[config.mk]
export PLATFORM = asap7
export DESIGN_NAME = radix4_divider_param
export DESIGN_NICKNAME = d
export VERILOG_FILES = /design/src/rtl/radix4_divider_param.sv
export SDC_FILE = /design/constraint.sdc
export NUM_CORES = 1
export LEC_CHECK = 0
export ABC_CLOCK_PERIOD_IN_PS = 510
export BUFFER_PORTS_ARGS = -buffer_cell BUFx2_ASAP7_75t_R
export CORE_UTILIZATION = 25
export CORNER = TC
export CTS_CLUSTER_DIAMETER = 40
export DETAILED_ROUTE_END_ITERATION = 10
export PLACE_DENSITY = 0.48
export SLEW_MARGIN = 20
export SYNTH_ARGS = -nofsm -noshare
export SYNTH_HDL_FRONTEND = slang
export SYNTH_SLANG_ARGS = --single-unit
[constraint.sdc]
# times in ps, capacitances in fF
create_clock -name clk -period 510 [get_ports clk]
set_clock_uncertainty 15 [all_clocks]
set_input_delay 25.5 -clock clk [delete_from_list [all_inputs] [get_ports clk]]
set_output_delay 25.5 -clock clk [all_outputs]
set_load 1 [all_outputs]
[src/rtl/radix4_divider_param.sv]
// radix4_divider_param: iterative radix-4 integer divider (2 quotient bits per
// cycle) with signed/unsigned modes and RISC-V divide-by-zero and overflow
// results. Only the significant dividend digits are iterated.
// Optional build macro DIV_RESULT_CACHE_EN adds a one-entry cache of the last
// completed operation; a repeat of the same inputs bypasses the divide loop.
//
// Handshake: an operation is accepted on an edge with in_valid && in_ready
// (in_ready is high only in IDLE), and operands and is_signed are latched on
// that edge. The result is offered with out_valid and is held stable until an
// edge with out_valid && out_ready. The result registers keep their values
// after the transfer.
module radix4_divider_param #(
    parameter int WIDTH = 32
) (
    input  logic             clk,
    input  logic             rst,
    input  logic             in_valid,
    output logic             in_ready,
    input  logic [WIDTH-1:0] dividend,
    input  logic [WIDTH-1:0] divisor,
    input  logic             is_signed,
    output logic             out_valid,
    input  logic             out_ready,
    output logic [WIDTH-1:0] quotient,
    output logic [WIDTH-1:0] remainder
);

    localparam int HALF = WIDTH / 2;
    localparam int CW   = $clog2(HALF + 1);
    localparam int SW   = $clog2(WIDTH + 1);
    localparam logic [WIDTH-1:0] MIN_INT = {1'b1, {(WIDTH-1){1'b0}}};

    typedef enum logic [2:0] {
        S_IDLE,
        S_PREP,
        S_SHIFT,
        S_DIVIDE,
        S_FIXUP,
        S_DONE
    } state_t;

    state_t state;

    // Latched request
    logic [WIDTH-1:0] a_reg, b_reg;
    logic             sgn_reg;

    // Prepared operands
    logic [WIDTH-1:0] a_mag;
    logic [WIDTH+1:0] b1, b2, b3;
    logic [CW-1:0]    n_reg, cnt;
    logic             neg_q, neg_r;

    // Precomputed result for special cases and cache hits
    logic             bypass;
    logic [WIDTH-1:0] byp_q, byp_r;

    // Iteration state
    logic [WIDTH-1:0] a_sh;
    logic [WIDTH-1:0] rem_r;
    logic [WIDTH-1:0] q_acc;

    // Combinational helpers
    logic             a_neg, b_neg;
    logic [WIDTH-1:0] a_abs, b_abs;
    logic [CW-1:0]    n_calc;
    logic             div_zero, ovf;
    logic [SW-1:0]    shamt;
    logic [WIDTH+1:0] pr;
    logic [1:0]       digit;
    logic [WIDTH-1:0] diff;
    logic [WIDTH-1:0] fix_q, fix_r;
    logic             cache_hit;
    logic [WIDTH-1:0] hit_q, hit_r;

    assign in_ready = (state == S_IDLE);

    // Number of radix-4 digits: one more than the index of the highest
    // non-zero bit pair, at least one so a zero dividend still iterates once.
    function automatic logic [CW-1:0] digit_count(input logic [WIDTH-1:0] v);
        logic [CW-1:0] n;
        n = CW'(1);
        for (int i = 0; i < HALF; i++) begin
            if (v[2*i] | v[2*i+1]) n = CW'(i + 1);
        end
        return n;
    endfunction

    // Operand magnitudes, digit count and special-case detection for PREP
    always_comb begin
        a_neg    = sgn_reg & a_reg[WIDTH-1];
        b_neg    = sgn_reg & b_reg[WIDTH-1];
        a_abs    = a_neg ? -a_reg : a_reg;
        b_abs    = b_neg ? -b_reg : b_reg;
        n_calc   = digit_count(a_abs);
        div_zero = (b_reg == '0);
        ovf      = sgn_reg && (a_reg == MIN_INT) && (b_reg == '1);
        shamt    = SW'(2 * (HALF - int'(n_reg)));
    end

    // One radix-4 step: largest digit d with d*b not above the partial remainder
    always_comb begin
        pr = {rem_r, a_sh[WIDTH-1 -: 2]};
        if (pr >= b3) begin
            digit = 2'd3;
            diff  = WIDTH'(pr - b3);
        end else if (pr >= b2) begin
            digit = 2'd2;
            diff  = WIDTH'(pr - b2);
        end else if (pr >= b1) begin
            digit = 2'd1;
            diff  = WIDTH'(pr - b1);
        end else begin
            digit = 2'd0;
            diff  = WIDTH'(pr);
        end
    end

    // Final signed result, or the precomputed one for bypassed operations
    always_comb begin
        if (bypass) begin
            fix_q = byp_q;
            fix_r = byp_r;
        end else begin
            fix_q = neg_q ? -q_acc : q_acc;
            fix_r = neg_r ? -rem_r : rem_r;
        end
    end

`ifdef DIV_RESULT_CACHE_EN
    logic             c_valid;
    logic [WIDTH-1:0] c_a, c_b, c_q, c_r;
    logic             c_s;

    assign cache_hit = c_valid && (c_a == a_reg) && (c_b == b_reg) && (c_s == sgn_reg);
    assign hit_q     = c_q;
    assign hit_r     = c_r;

    // Remember the last completed operation; rst invalidates the entry
    always_ff @(posedge clk) begin
        if (rst) begin
            c_valid <= 1'b0;
            c_a     <= '0;
            c_b     <= '0;
            c_s     <= 1'b0;
            c_q     <= '0;
            c_r     <= '0;
        end else if (state == S_FIXUP) begin
            c_valid <= 1'b1;
            c_a     <= a_reg;
            c_b     <= b_reg;
            c_s     <= sgn_reg;
            c_q     <= fix_q;
            c_r     <= fix_r;
        end
    end
`else
    assign cache_hit = 1'b0;
    assign hit_q     = '0;
    assign hit_r     = '0;
`endif

    // Control FSM and datapath registers. Bypassed operations (special cases
    // and cache hits) go through FIXUP, the single place where the result
    // registers are loaded, which gives them a two-edge latency.
    always_ff @(posedge clk) begin
        if (rst) begin
            state     <= S_IDLE;
            a_reg     <= '0;
            b_reg     <= '0;
            sgn_reg   <= 1'b0;
            a_mag     <= '0;
            b1        <= '0;
            b2        <= '0;
            b3        <= '0;
            n_reg     <= '0;
            cnt       <= '0;
            neg_q     <= 1'b0;
            neg_r     <= 1'b0;
            bypass    <= 1'b0;
            byp_q     <= '0;
            byp_r     <= '0;
            a_sh      <= '0;
            rem_r     <= '0;
            q_acc     <= '0;
            quotient  <= '0;
            remainder <= '0;
            out_valid <= 1'b0;
        end else begin
            case (state)
                S_IDLE: begin
                    if (in_valid) begin
                        a_reg   <= dividend;
                        b_reg   <= divisor;
                        sgn_reg <= is_signed;
                        state   <= S_PREP;
                    end
                end
                S_PREP: begin
                    a_mag <= a_abs;
                    b1    <= {2'b00, b_abs};
                    b2    <= {1'b0, b_abs, 1'b0};
                    b3    <= {2'b00, b_abs} + {1'b0, b_abs, 1'b0};
                    n_reg <= n_calc;
                    cnt   <= n_calc;
                    neg_q <= a_neg ^ b_neg;
                    neg_r <= a_neg;
                    if (cache_hit) begin
                        bypass <= 1'b1;
                        byp_q  <= hit_q;
                        byp_r  <= hit_r;
                        state  <= S_FIXUP;
                    end else if (div_zero) begin
                        bypass <= 1'b1;
                        byp_q  <= '1;
                        byp_r  <= a_reg;
                        state  <= S_FIXUP;
                    end else if (ovf) begin
                        bypass <= 1'b1;
                        byp_q  <= MIN_INT;
                        byp_r  <= '0;
                        state  <= S_FIXUP;
                    end else begin
                        bypass <= 1'b0;
                        state  <= S_SHIFT;
                    end
                end
                S_SHIFT: begin
                    a_sh  <= a_mag << shamt;
                    rem_r <= '0;
                    q_acc <= '0;
                    state <= S_DIVIDE;
                end
                S_DIVIDE: begin
                    rem_r <= diff;
                    q_acc <= {q_acc[WIDTH-3:0], digit};
                    a_sh  <= a_sh << 2;
                    cnt   <= cnt - CW'(1);
                    if (cnt == CW'(1)) state <= S_FIXUP;
                end
                S_FIXUP: begin
                    quotient  <= fix_q;
                    remainder <= fix_r;
                    out_valid <= 1'b1;
                    state     <= S_DONE;
                end
                S_DONE: begin
                    if (out_ready) begin
                        out_valid <= 1'b0;
                        state     <= S_IDLE;
                    end
                end
                default: state <= S_IDLE;
            endcase
        end
    end

endmodule
==> reports/metrics.cfg, run 1 <==
[status]
outcome=complete, but fails checks
violations=negative setup slack

[cts]
path_clk_slew_ps=17
cts_tree=done
numClockSinks=373
worstSkewPairLatency_ps=101
cts-root-buf=BUFx8
cts_buffer_depth=3
h-tree-depth=1
numCtsBuffers=25

[power]
ir_worst_vdd_mv=5.58
pwr-share-clk_pct=8.5
p_sw_share_pct=40.3
combPwrFrac_pct=75.4
internal-power_w=0.00531
p_seq_share_pct=16.1
power_leakage_nw=573
powerDensity_mw_per_mm2=16600
p_switching_w=0.00358

[placement]
port_buffers=134
place_ws_ps=-34.9
hpwl_mm=11.1
gp_congestion=0.598

[synth]
yosysTopAreaCell=DFFHQNx1
synth_seq_cells=373
syn_area_per_cell_sq_um=0.122
synth_area_sq_um=446
synth_fp_nets=3740
netlist_top_cells_area=DFFHQNx1, XNOR2x2, OA211x2
synth.top_cell.area_share_pct=24.4
ys_seq_area_share_pct=24.4
synthCells=3667
ys_warn_count=1
synth_cell_types=45

[detailed_routing]
vias=37200
drc_errors=0
ant_nets=0
avgViaCountPerCell=7.74
drtIter0Drc=892
dr.pass1.iters=4
wirelength_mm=14.2
wl_per_cell_um=2.96

[floorplan]
core_area_sq_mm=0.00178
die_h_um=44.2
start_util_pct=25.1
chipWidth_um=44.2
pin_count=135
die_area_sq_mm=0.00196
rows=156

[worst_hold_path]
hp-class=primary input to flip-flop

[timing]
setup_ws_ps=-36.1
slew_viol_final=0
finalSetupTns_ps=-724
setup_viol=40
period_share_pct=107
rsz0062_at_grt=true
post-route-min-period_ps=546
hold_viol=0
fmaxAchievable_ghz=1.83
worst_slew_pin_slew_ps=239
relSlewSlack_pct=25.2

[worst_setup_path]
critPathMaxFanout=8
crit_path_end_kind=flip-flop
setup.worst_path.class=flip-flop to flip-flop
start_kind=flip-flop
worstPathArrival_ps=615
required_ps=579

[job]
drv_cap=0

[finish]
area_growth_pct=20.2
drive_above_1_share_pct=54.2
largest-register=b3
utilization_pct=30.2
diodes=0
largest_reg_flops=34
nets=4466
fill_cells=8233

[global_route]
grt_max_degree=108
grt_use_total_pct=8.35
overflow=0
grt_pass1_wl_mm=20.4
grt_pass1_vias=32400

-- path summary, 6_finish.rpt --
check | startpoint | cells past startpoint | endpoint | slack (ps)
setup / recovery | b_reg[3] | 14 | b3[31] | -36
hold / removal | dividend[20] | 6 | a_reg[20] | 10
setup reg to reg | b_reg[3] | 14 | b3[31] | -36
hold reg to reg | a_sh[21] | 1 | a_sh[21] | 44
-- metal layers --
layer / GRT usage [%] / wire length [um]
M2: 22.4 / 6620
M3: 15.9 / 6460
M4: 1.47 / 927
M5: 0.871 / 216
M6: 0 / 0
M7: 0 / 0
-- cell usage after synthesis, drive strengths merged --
| cell type | count |
|---|---|
| AND3 | 128 |
| BUF | 312 |
| NOR3 | 11 |
| AND2 | 225 |
| AOI22 | 7 |
| NAND3 | 10 |
| OA221 | 2 |
| AO222 | 4 |
| AOI211 | 41 |
| OAI22 | 51 |
| AND4 | 59 |
| OR4 | 33 |
| OAI21 | 55 |
| AND5 | 27 |
| AO32 | 37 |
| OA21 | 180 |
| AO211 | 3 |
| OR3 | 139 |
| NAND2 | 283 |
| AO21 | 317 |
| MAJ | 62 |
| AO33 | 1 |
| OR5 | 8 |
| AO22 | 16 |
| OA222 | 10 |
| AOI221 | 2 |
| FA | 4 |
| OA22 | 10 |
| AO31 | 15 |
| OA211 | 287 |
| INV | 265 |
| AO221 | 58 |
| XNOR2 | 292 |
| OA33 | 2 |
| NOR2 | 125 |
| AOI21 | 32 |
| DFFHQN | 373 |
| OR2 | 110 |
| OA31 | 7 |
| XOR2 | 64 |
-- power groups by stage --
stage / Combinational (W) / Clock [W] / Sequential, W
final: 0.00670 / 0.000759 / 0.00143
after global placement: 0.00633 / 0 / 0.00146
after CTS: 0.00653 / 0.000770 / 0.00143
after floorplan: 0.00508 / 0 / 0.00139
after detailed placement: 0.00632 / 0 / 0.00146
after global routing: 0.00694 / 0.000797 / 0.00144
-- area by class of cell --
type                       instances  area, sq um  area share [%]
multi-input combinational       2719          307            57.3
tap                              391         11.4            2.13
timing repair buffer            1009         86.3            16.1
sequential                       373          109            20.3
clock inverter                     7        0.948           0.177
clock buffer                      38         9.72            1.81
inverter                         265         11.7            2.19
-- cells in the final DEF, fill, tap and decap left out, types with 14 or more instances in the layout --
cell type,Yosys,final
BUFx16f,0,22
AND4x1,56,49
OR4x1,33,33
BUFx2,305,454
AND2x2,225,211
INVx1,265,259
AND5x1,27,16
OA21x2,180,181
AO31x2,15,15
OR3x1,139,139
OAI22x1,51,51
MAJx2,62,62
XOR2x2,64,64
AO32x1,37,37
AO221x1,58,56
DFFHQNx1,373,369
AOI211x1,41,41
NOR2x1,125,122
OAI21x1,55,55
NAND2x1,283,278
BUFx3,4,485
AO21x1,317,308
AND3x1,128,121
OA211x2,287,287
AOI21x1,32,32
BUFx6f,2,59
AND2x4,0,14
OR2x2,110,108
XNOR2x2,291,291
-- through the flow --
stage | instance area [sq um] | total power [W] | cells | hold slack [ps]
2_1_floorplan | 450 | 0.00647 | 3667 | 29.9
3_3_place_gp | 494 | 0.00779 | 4385 | 43.4
3_5_place_dp | 494 | 0.00778 | 4385 | 43.3
4_1_cts | 532 | 0.00873 | 4773 | 0.135
5_1_grt | 536 | 0.00918 | 4802 | 2.40
6_report | 536 | 0.00889 | 4802 | 9.86
-- cell families after synthesis --
family	Yosys count	share of synthesized area [%]
fa+ha+maj	66	2.01
simple gates	1158	23.6
flops	373	24.4
xor+xnor	356	12.8
compound gates	1137	29.4
buf+inv	577	7.79
-- worst max-delay path: stages (launching register included) --
cell	delay [ps]
DFFHQNx1	55
AND4x2	64
AND4x2	55
BUFx6f	25
AO31x2	22
XNOR2x2	38
AND2x2	21
OA211x2	36
OA211x2	38
OAI21x1	15
OA211x2	36
AND3x1	30
NOR3x1	18
XNOR2x2	32
OA211x2	25
-- repair_timing --
action                                 4_1_cts  5_1_grt
resized for setup                           32       31
pin swaps                                   44       37
hold buffers                               318        0
gates cloned                                 4        2
endpoints found under the hold margin       90        0
setup buffers                               22       26
setup endpoints to repair                   44       49
Note: power is estimated with default switching activity, not from simulation.
==> inputs of run 2 (changes only) <==
- RECOVER_POWER: not set -> 100
==> reports/metrics.cfg, run 2 (synthesis results as in run 1) <==
[status]
outcome=complete, but fails checks  ; unchanged
violations=negative setup slack  ; unchanged

[job]
drv_cap=0  ; unchanged

[worst_hold_path]
hp-class=primary input to flip-flop  ; unchanged

[global_route]
grt_pass1_wl_mm=20.4  ; unchanged
overflow=0  ; unchanged
grt_max_degree=108  ; unchanged
grt_pass1_vias=32400  ; unchanged
grt_use_total_pct=8.35  ; unchanged

[finish]
diodes=0  ; unchanged
largest-register=b3  ; unchanged
area_growth_pct=19.9  ; was 20.2%
final_common_cell=BUFx3  ; unchanged
mostFrequentLayoutCells=BUFx3, BUFx2, DFFHQNx1  ; unchanged
largest_reg_flops=34  ; unchanged
nets=4466  ; unchanged
final_area_sq_um=535  ; was 536 sq um
drive_above_1_share_pct=54.1  ; was 54.2%
fill_cells=8245  ; was 8,233

[worst_setup_path]
worstPathArrival_ps=615  ; about the same
critPathMaxStageDelay_ps=64  ; about the same
critPathMaxFanout=8  ; unchanged
cp_slowest_cell=AND4x2  ; unchanged
crit_family=simple AND/OR/NAND/NOR gates  ; unchanged
cp_cell_sequence=AND4x2, AND4x2, BUFx6f, AO31x2, XNOR2x2, AND2x2, OA211x2, OA211x2, OAI21x1, OA211x2, AND3x1, NOR3x1, XNOR2x2, OA211x2  ; unchanged
required_ps=578  ; was 579 ps
start_kind=flip-flop  ; unchanged
cp.buffers_inverters=1  ; unchanged
crit_path_end_kind=flip-flop  ; unchanged
path_common_cell=OA211x2  ; unchanged
setup.worst_path.class=flip-flop to flip-flop  ; unchanged

[placement]
gp_congestion=0.598  ; unchanged
hpwl_mm=11.1  ; unchanged
placed_area_sq_um=494  ; unchanged
port_buffers=134  ; unchanged
place_ws_ps=-34.9  ; unchanged

[detailed_routing]
drtIter0Drc=915  ; was 892
wirelength_mm=14.2  ; about the same
wl_per_cell_um=2.96  ; about the same
avgViaCountPerCell=7.77  ; was 7.74
vias=37300  ; was 37,200
ant_nets=0  ; unchanged
drc_errors=0  ; unchanged
dr.pass1.iters=6  ; was 4

[cts]
worstSkewPairLatency_ps=104  ; was 101 ps
h-tree-depth=1  ; unchanged
numCtsBuffers=25  ; unchanged
cts_buffer_depth=3  ; unchanged
cts_tree=done  ; unchanged
cts-root-buf=BUFx8  ; unchanged
path_clk_slew_ps=17  ; about the same
numClockSinks=373  ; unchanged

[timing]
fmaxAchievable_ghz=1.83  ; about the same
relSlewSlack_pct=8.99  ; was 25.2%
setup_ws_ps=-36.7  ; was -36.1 ps
hold_viol=0  ; unchanged
post-route-min-period_ps=547  ; was 546 ps
setup_viol=42  ; was 40
worst_slew_pin_slew_ps=291  ; was 239 ps
rsz0062_at_grt=true  ; unchanged
period_share_pct=107  ; about the same
slew_viol_final=0  ; unchanged

[floorplan]
rows=156  ; unchanged
start_util_pct=25.1  ; unchanged
pin_count=135  ; unchanged
chipWidth_um=44.2  ; unchanged
core_area_sq_mm=0.00178  ; unchanged
die_h_um=44.2  ; unchanged
die_area_sq_mm=0.00196  ; unchanged

[power]
total_power_w=0.00888  ; was 0.00889 W
ir_worst_vdd_mv=5.60  ; was 5.58 mV
powerDensity_mw_per_mm2=16600  ; about the same
power_leakage_nw=571  ; was 573 nW

## run 2: cell types whose count changed in the layout (fill, tap and decap cells not counted)
cell,before,now
AND3x1,121,122
AND3x4,5,4
AND4x1,49,50
AND4x2,11,10
AND5x1,16,17
AND5x2,11,10
BUFx10,8,7
BUFx2,454,471
BUFx3,485,474
BUFx6f,59,54
DFFHQNx1,369,370
DFFHQNx2,4,3
## run 2: timing repair
action,CTS,global route
gates cloned,4,2
endpoints found under the hold margin,90,0
setup endpoints to repair,44,49
pin swaps,44,37
setup buffers,22,26
hold buffers,318,0
gates resized for setup,32,31
## run 2: per-stage QoR
stage | util (%) | std cells | hold WS (ps) | setup TNS (ps)
global route | 30.1 | 4802 | 2.40 | -1340
detailed placement | 27.8 | 4385 | 43.3 | -811
floorplan | - | 3667 | 29.9 | -361
CTS | 29.9 | 4773 | 0.135 | -530
finish | 30.1 | 4802 | 9.70 | -688
global placement | 27.8 | 4385 | 43.4 | -800
## run 2: final timing paths
path                                   start            to  slack, ps  cells after the start
worst max-delay path                b_reg[3]        b3[31]        -37                     14
worst min-delay path            dividend[20]     a_reg[20]         10                      6
worst max register to register      b_reg[3]        b3[31]        -37                     14
worst min register to register  remainder[6]  remainder[6]         44                      1
## run 2: power breakdown
part,internal (W),total [W],switching (W)
Clock,0.000405,0.000759,0.000354
Combinational,0.00368,0.00669,0.00301
Sequential,0.00122,0.00143,0.000211
Total,0.00530,0.00888,0.00358
## run 2: area by class of cell
| cell class | instances | area (sq um) | share of cell area [%] |
|---|---|---|---|
| clock inverters | 7 | 0.948 | 0.177 |
| repair buffers | 1009 | 85.6 | 16.0 |
| inverters | 265 | 11.7 | 2.19 |
| flip-flops and latches | 373 | 109 | 20.3 |
| well taps | 391 | 11.4 | 2.13 |
| multi-input cells | 2719 | 307 | 57.3 |
| clock buffers | 38 | 9.72 | 1.82 |
## run 2: worst min-delay path, stage by stage
cell	delay (ps)
BUFx2	15
BUFx2	17
BUFx2	17
BUFx2	17
OA211x2	29
BUFx2	18
## run 2: routing by layer
metal / wire length, um / global-route usage [%] / vias up
M3: 6460 / 15.9 / 1624
M7: 0 / 0 / -
M6: 0 / 0 / 0
M2: 6600 / 22.4 / 21200
M1: - / - / 14400
M4: 941 / 1.47 / 120
M5: 218 / 0.871 / 0
==> inputs of run 3 (changes only) <==
- ABC_CLOCK_PERIOD_IN_PS: 510 -> 690
- CELL_PAD_IN_SITES_DETAIL_PLACEMENT: not set -> 0
- CELL_PAD_IN_SITES_GLOBAL_PLACEMENT: not set -> 1
- PLACE_DENSITY: 0.48 -> 0.53
- clock period: 510 -> 690 ps (I/O delays scaled with it)
==> reports/metrics.cfg, run 3 (synthesis results as in run 1) <==
[floorplan]
pin_count=135  ; unchanged
rows=156  ; unchanged
chipWidth_um=44.2  ; unchanged
core_area_sq_mm=0.00178  ; unchanged
die_area_sq_mm=0.00196  ; unchanged
start_util_pct=25.1  ; unchanged
die_h_um=44.2  ; unchanged

[power]
power_leakage_nw=475  ; was 571 nW
ir_worst_vdd_mv=5.04  ; was 5.60 mV
powerDensity_mw_per_mm2=12000  ; was 16,600 mW/mm^2

[placement]
gp_congestion=0.581  ; was 0.598
hpwl_mm=10.6  ; was 11.1 mm
port_buffers=134  ; unchanged
placed_area_sq_um=453  ; was 494 sq um
place_ws_ps=52.0  ; was -34.9 ps

[worst_setup_path]
required_ps=762  ; was 578 ps
worstPathArrival_ps=722  ; was 615 ps
r2r_slack_ps=40  ; was -37 ps
critPathMaxFanout=13  ; was 8
setup.worst_path.class=flip-flop to flip-flop  ; unchanged
r2r_cells=17  ; was 14
r2r_end=rem_r[3]  ; was b3[31]
crit_path_end_kind=flip-flop  ; unchanged
start_kind=flip-flop  ; unchanged
r2r_start=b3[0]  ; was b_reg[3]

[global_route]
grt_pass1_vias=30200  ; was 32,400
grt_pass1_wl_mm=19.7  ; was 20.4 mm
grt_use_total_pct=8.16  ; was 8.35%
grt_max_degree=133  ; was 108
overflow=0  ; unchanged

[finish]
final_common_cell=BUFx2  ; was BUFx3
final_area_sq_um=482  ; was 535 sq um
largest-register=b3  ; unchanged
nets=3955  ; was 4,466
drive_above_1_share_pct=46.7  ; was 54.1%
mostFrequentLayoutCells=BUFx2, DFFHQNx1, AO21x1  ; was BUFx3, BUFx2, DFFHQNx1
area_growth_pct=8.14  ; was 19.9%
largest_reg_flops=34  ; unchanged
diodes=0  ; unchanged

[detailed_routing]
drtIter0Drc=884  ; was 915
ant_nets=0  ; unchanged
wirelength_mm=13.9  ; was 14.2 mm
avgViaCountPerCell=8.18  ; was 7.77
drc_errors=0  ; unchanged
vias=35100  ; was 37,300
wl_per_cell_um=3.25  ; was 2.96 um
dr.pass1.iters=6  ; unchanged

[worst_hold_path]
holdPathStages=5  ; was 6
min_to=a_reg[31]  ; was a_reg[20]
hp-class=primary input to flip-flop  ; unchanged
min_from=dividend[31]  ; was dividend[20]

[timing]
finalSetupTns_ps=0  ; was -688 ps
slew_viol_final=209  ; was 0
worst_slew_pin_slew_ps=441  ; was 291 ps
hold_viol=0  ; unchanged
post-route-min-period_ps=650  ; was 547 ps
period_share_pct=94.2  ; was 107%
relSlewSlack_pct=-37.7  ; was 8.99%
setup_viol=0  ; was 42
fmaxAchievable_ghz=1.54  ; was 1.83 GHz
holdWs_ps=10.4  ; was 9.70 ps
setup_ws_ps=39.7  ; was -36.7 ps
rsz0062_at_grt=false  ; was true

[cts]
path_clk_slew_ps=17  ; about the same
post_cts.repair.setup_buffers=0  ; was 22
cts.repair.resized=0  ; was 32
cts_buffer_depth=3  ; unchanged
cts_tree=done  ; unchanged
numClockSinks=373  ; unchanged
cts-root-buf=BUFx8  ; unchanged
worstSkewPairLatency_ps=105  ; was 104 ps
numCtsBuffers=24  ; was 25
h-tree-depth=1  ; unchanged

[status]
violations=max-slew violations  ; was negative setup slack
outcome=complete, but fails checks  ; unchanged

[job]
drv_cap=0  ; unchanged

[run 3: metrics by stage]
stage	instances	utilization, %	power, W
floorplan	3667	-	0.00467
finish	4291	27.1	0.00580
CTS	4291	27.2	0.00580
global route	4291	27.1	0.00601
detailed placement	3979	25.5	0.00522
global placement	3979	25.5	0.00523
[run 3: layer usage]
| layer | track usage [%] | wire length [um] | share of wire [%] | vias up |
|---|---|---|---|---|
| M1 | - | - | - | 13300 |
| M2 | 22.2 | 6730 | 48 | 20300 |
| M3 | 15.5 | 6300 | 45 | 1362 |
| M4 | 1.30 | 765 | 5.5 | 95 |
| M5 | 0.659 | 153 | 1.1 | 0 |
| M6 | 0 | 0 | 0 | 0 |
| M7 | 0 | 0 | 0 | - |
[run 3: worst max path at each step]
stage,start,endpoint,slack (ps)
final,b3[0],rem_r[3],40
after global placement,b3[0],rem_r[3],58
after detailed placement,b3[0],rem_r[3],52
after global routing,b3[0],rem_r[3],18
after floorplan,a_sh[31],rem_r[14],103
after CTS,b3[0],rem_r[3],46
[run 3: worst max-delay path, cell delays in order (launching register included)]
cell and delay [ps]:
DFFHQNx1 61, INVx1 32, NAND2x1 26, FAx1 36
INVx1 18, MAJx2 31, MAJx2 32, AO21x1 44
AO32x1 50, AOI21x1 25, OAI21x1 23, AO22x1 39
OA22x2 33, INVx1 28, BUFx3 46, AO31x2 31
XNOR2x2 34, AO32x1 30
[run 3: power by group]
| part | leakage (nW) | switching (W) | internal [W] |
|---|---|---|---|
| Clock | 14.9 | 0.000256 | 0.000282 |
| Sequential | 83.0 | 0.000229 | 0.000901 |
| Combinational | 377 | 0.00198 | 0.00215 |
[run 3: repair_timing]
action                     4_1_cts  5_1_grt
hold buffers                   268        0
hold endpoints to repair       100        0
setup endpoints to repair        0        0
[run 3: layout make-up]
cell class / count / area (sq um)
clock inverters: 5 / 0.554
fillers: 8131 / 1290
well taps: 391 / 11.4
multi-input cells: 2717 / 302
inverters: 265 / 11.6
flip-flops and latches: 373 / 109
repair buffers: 501 / 38.1
clock buffers: 39 / 9.32
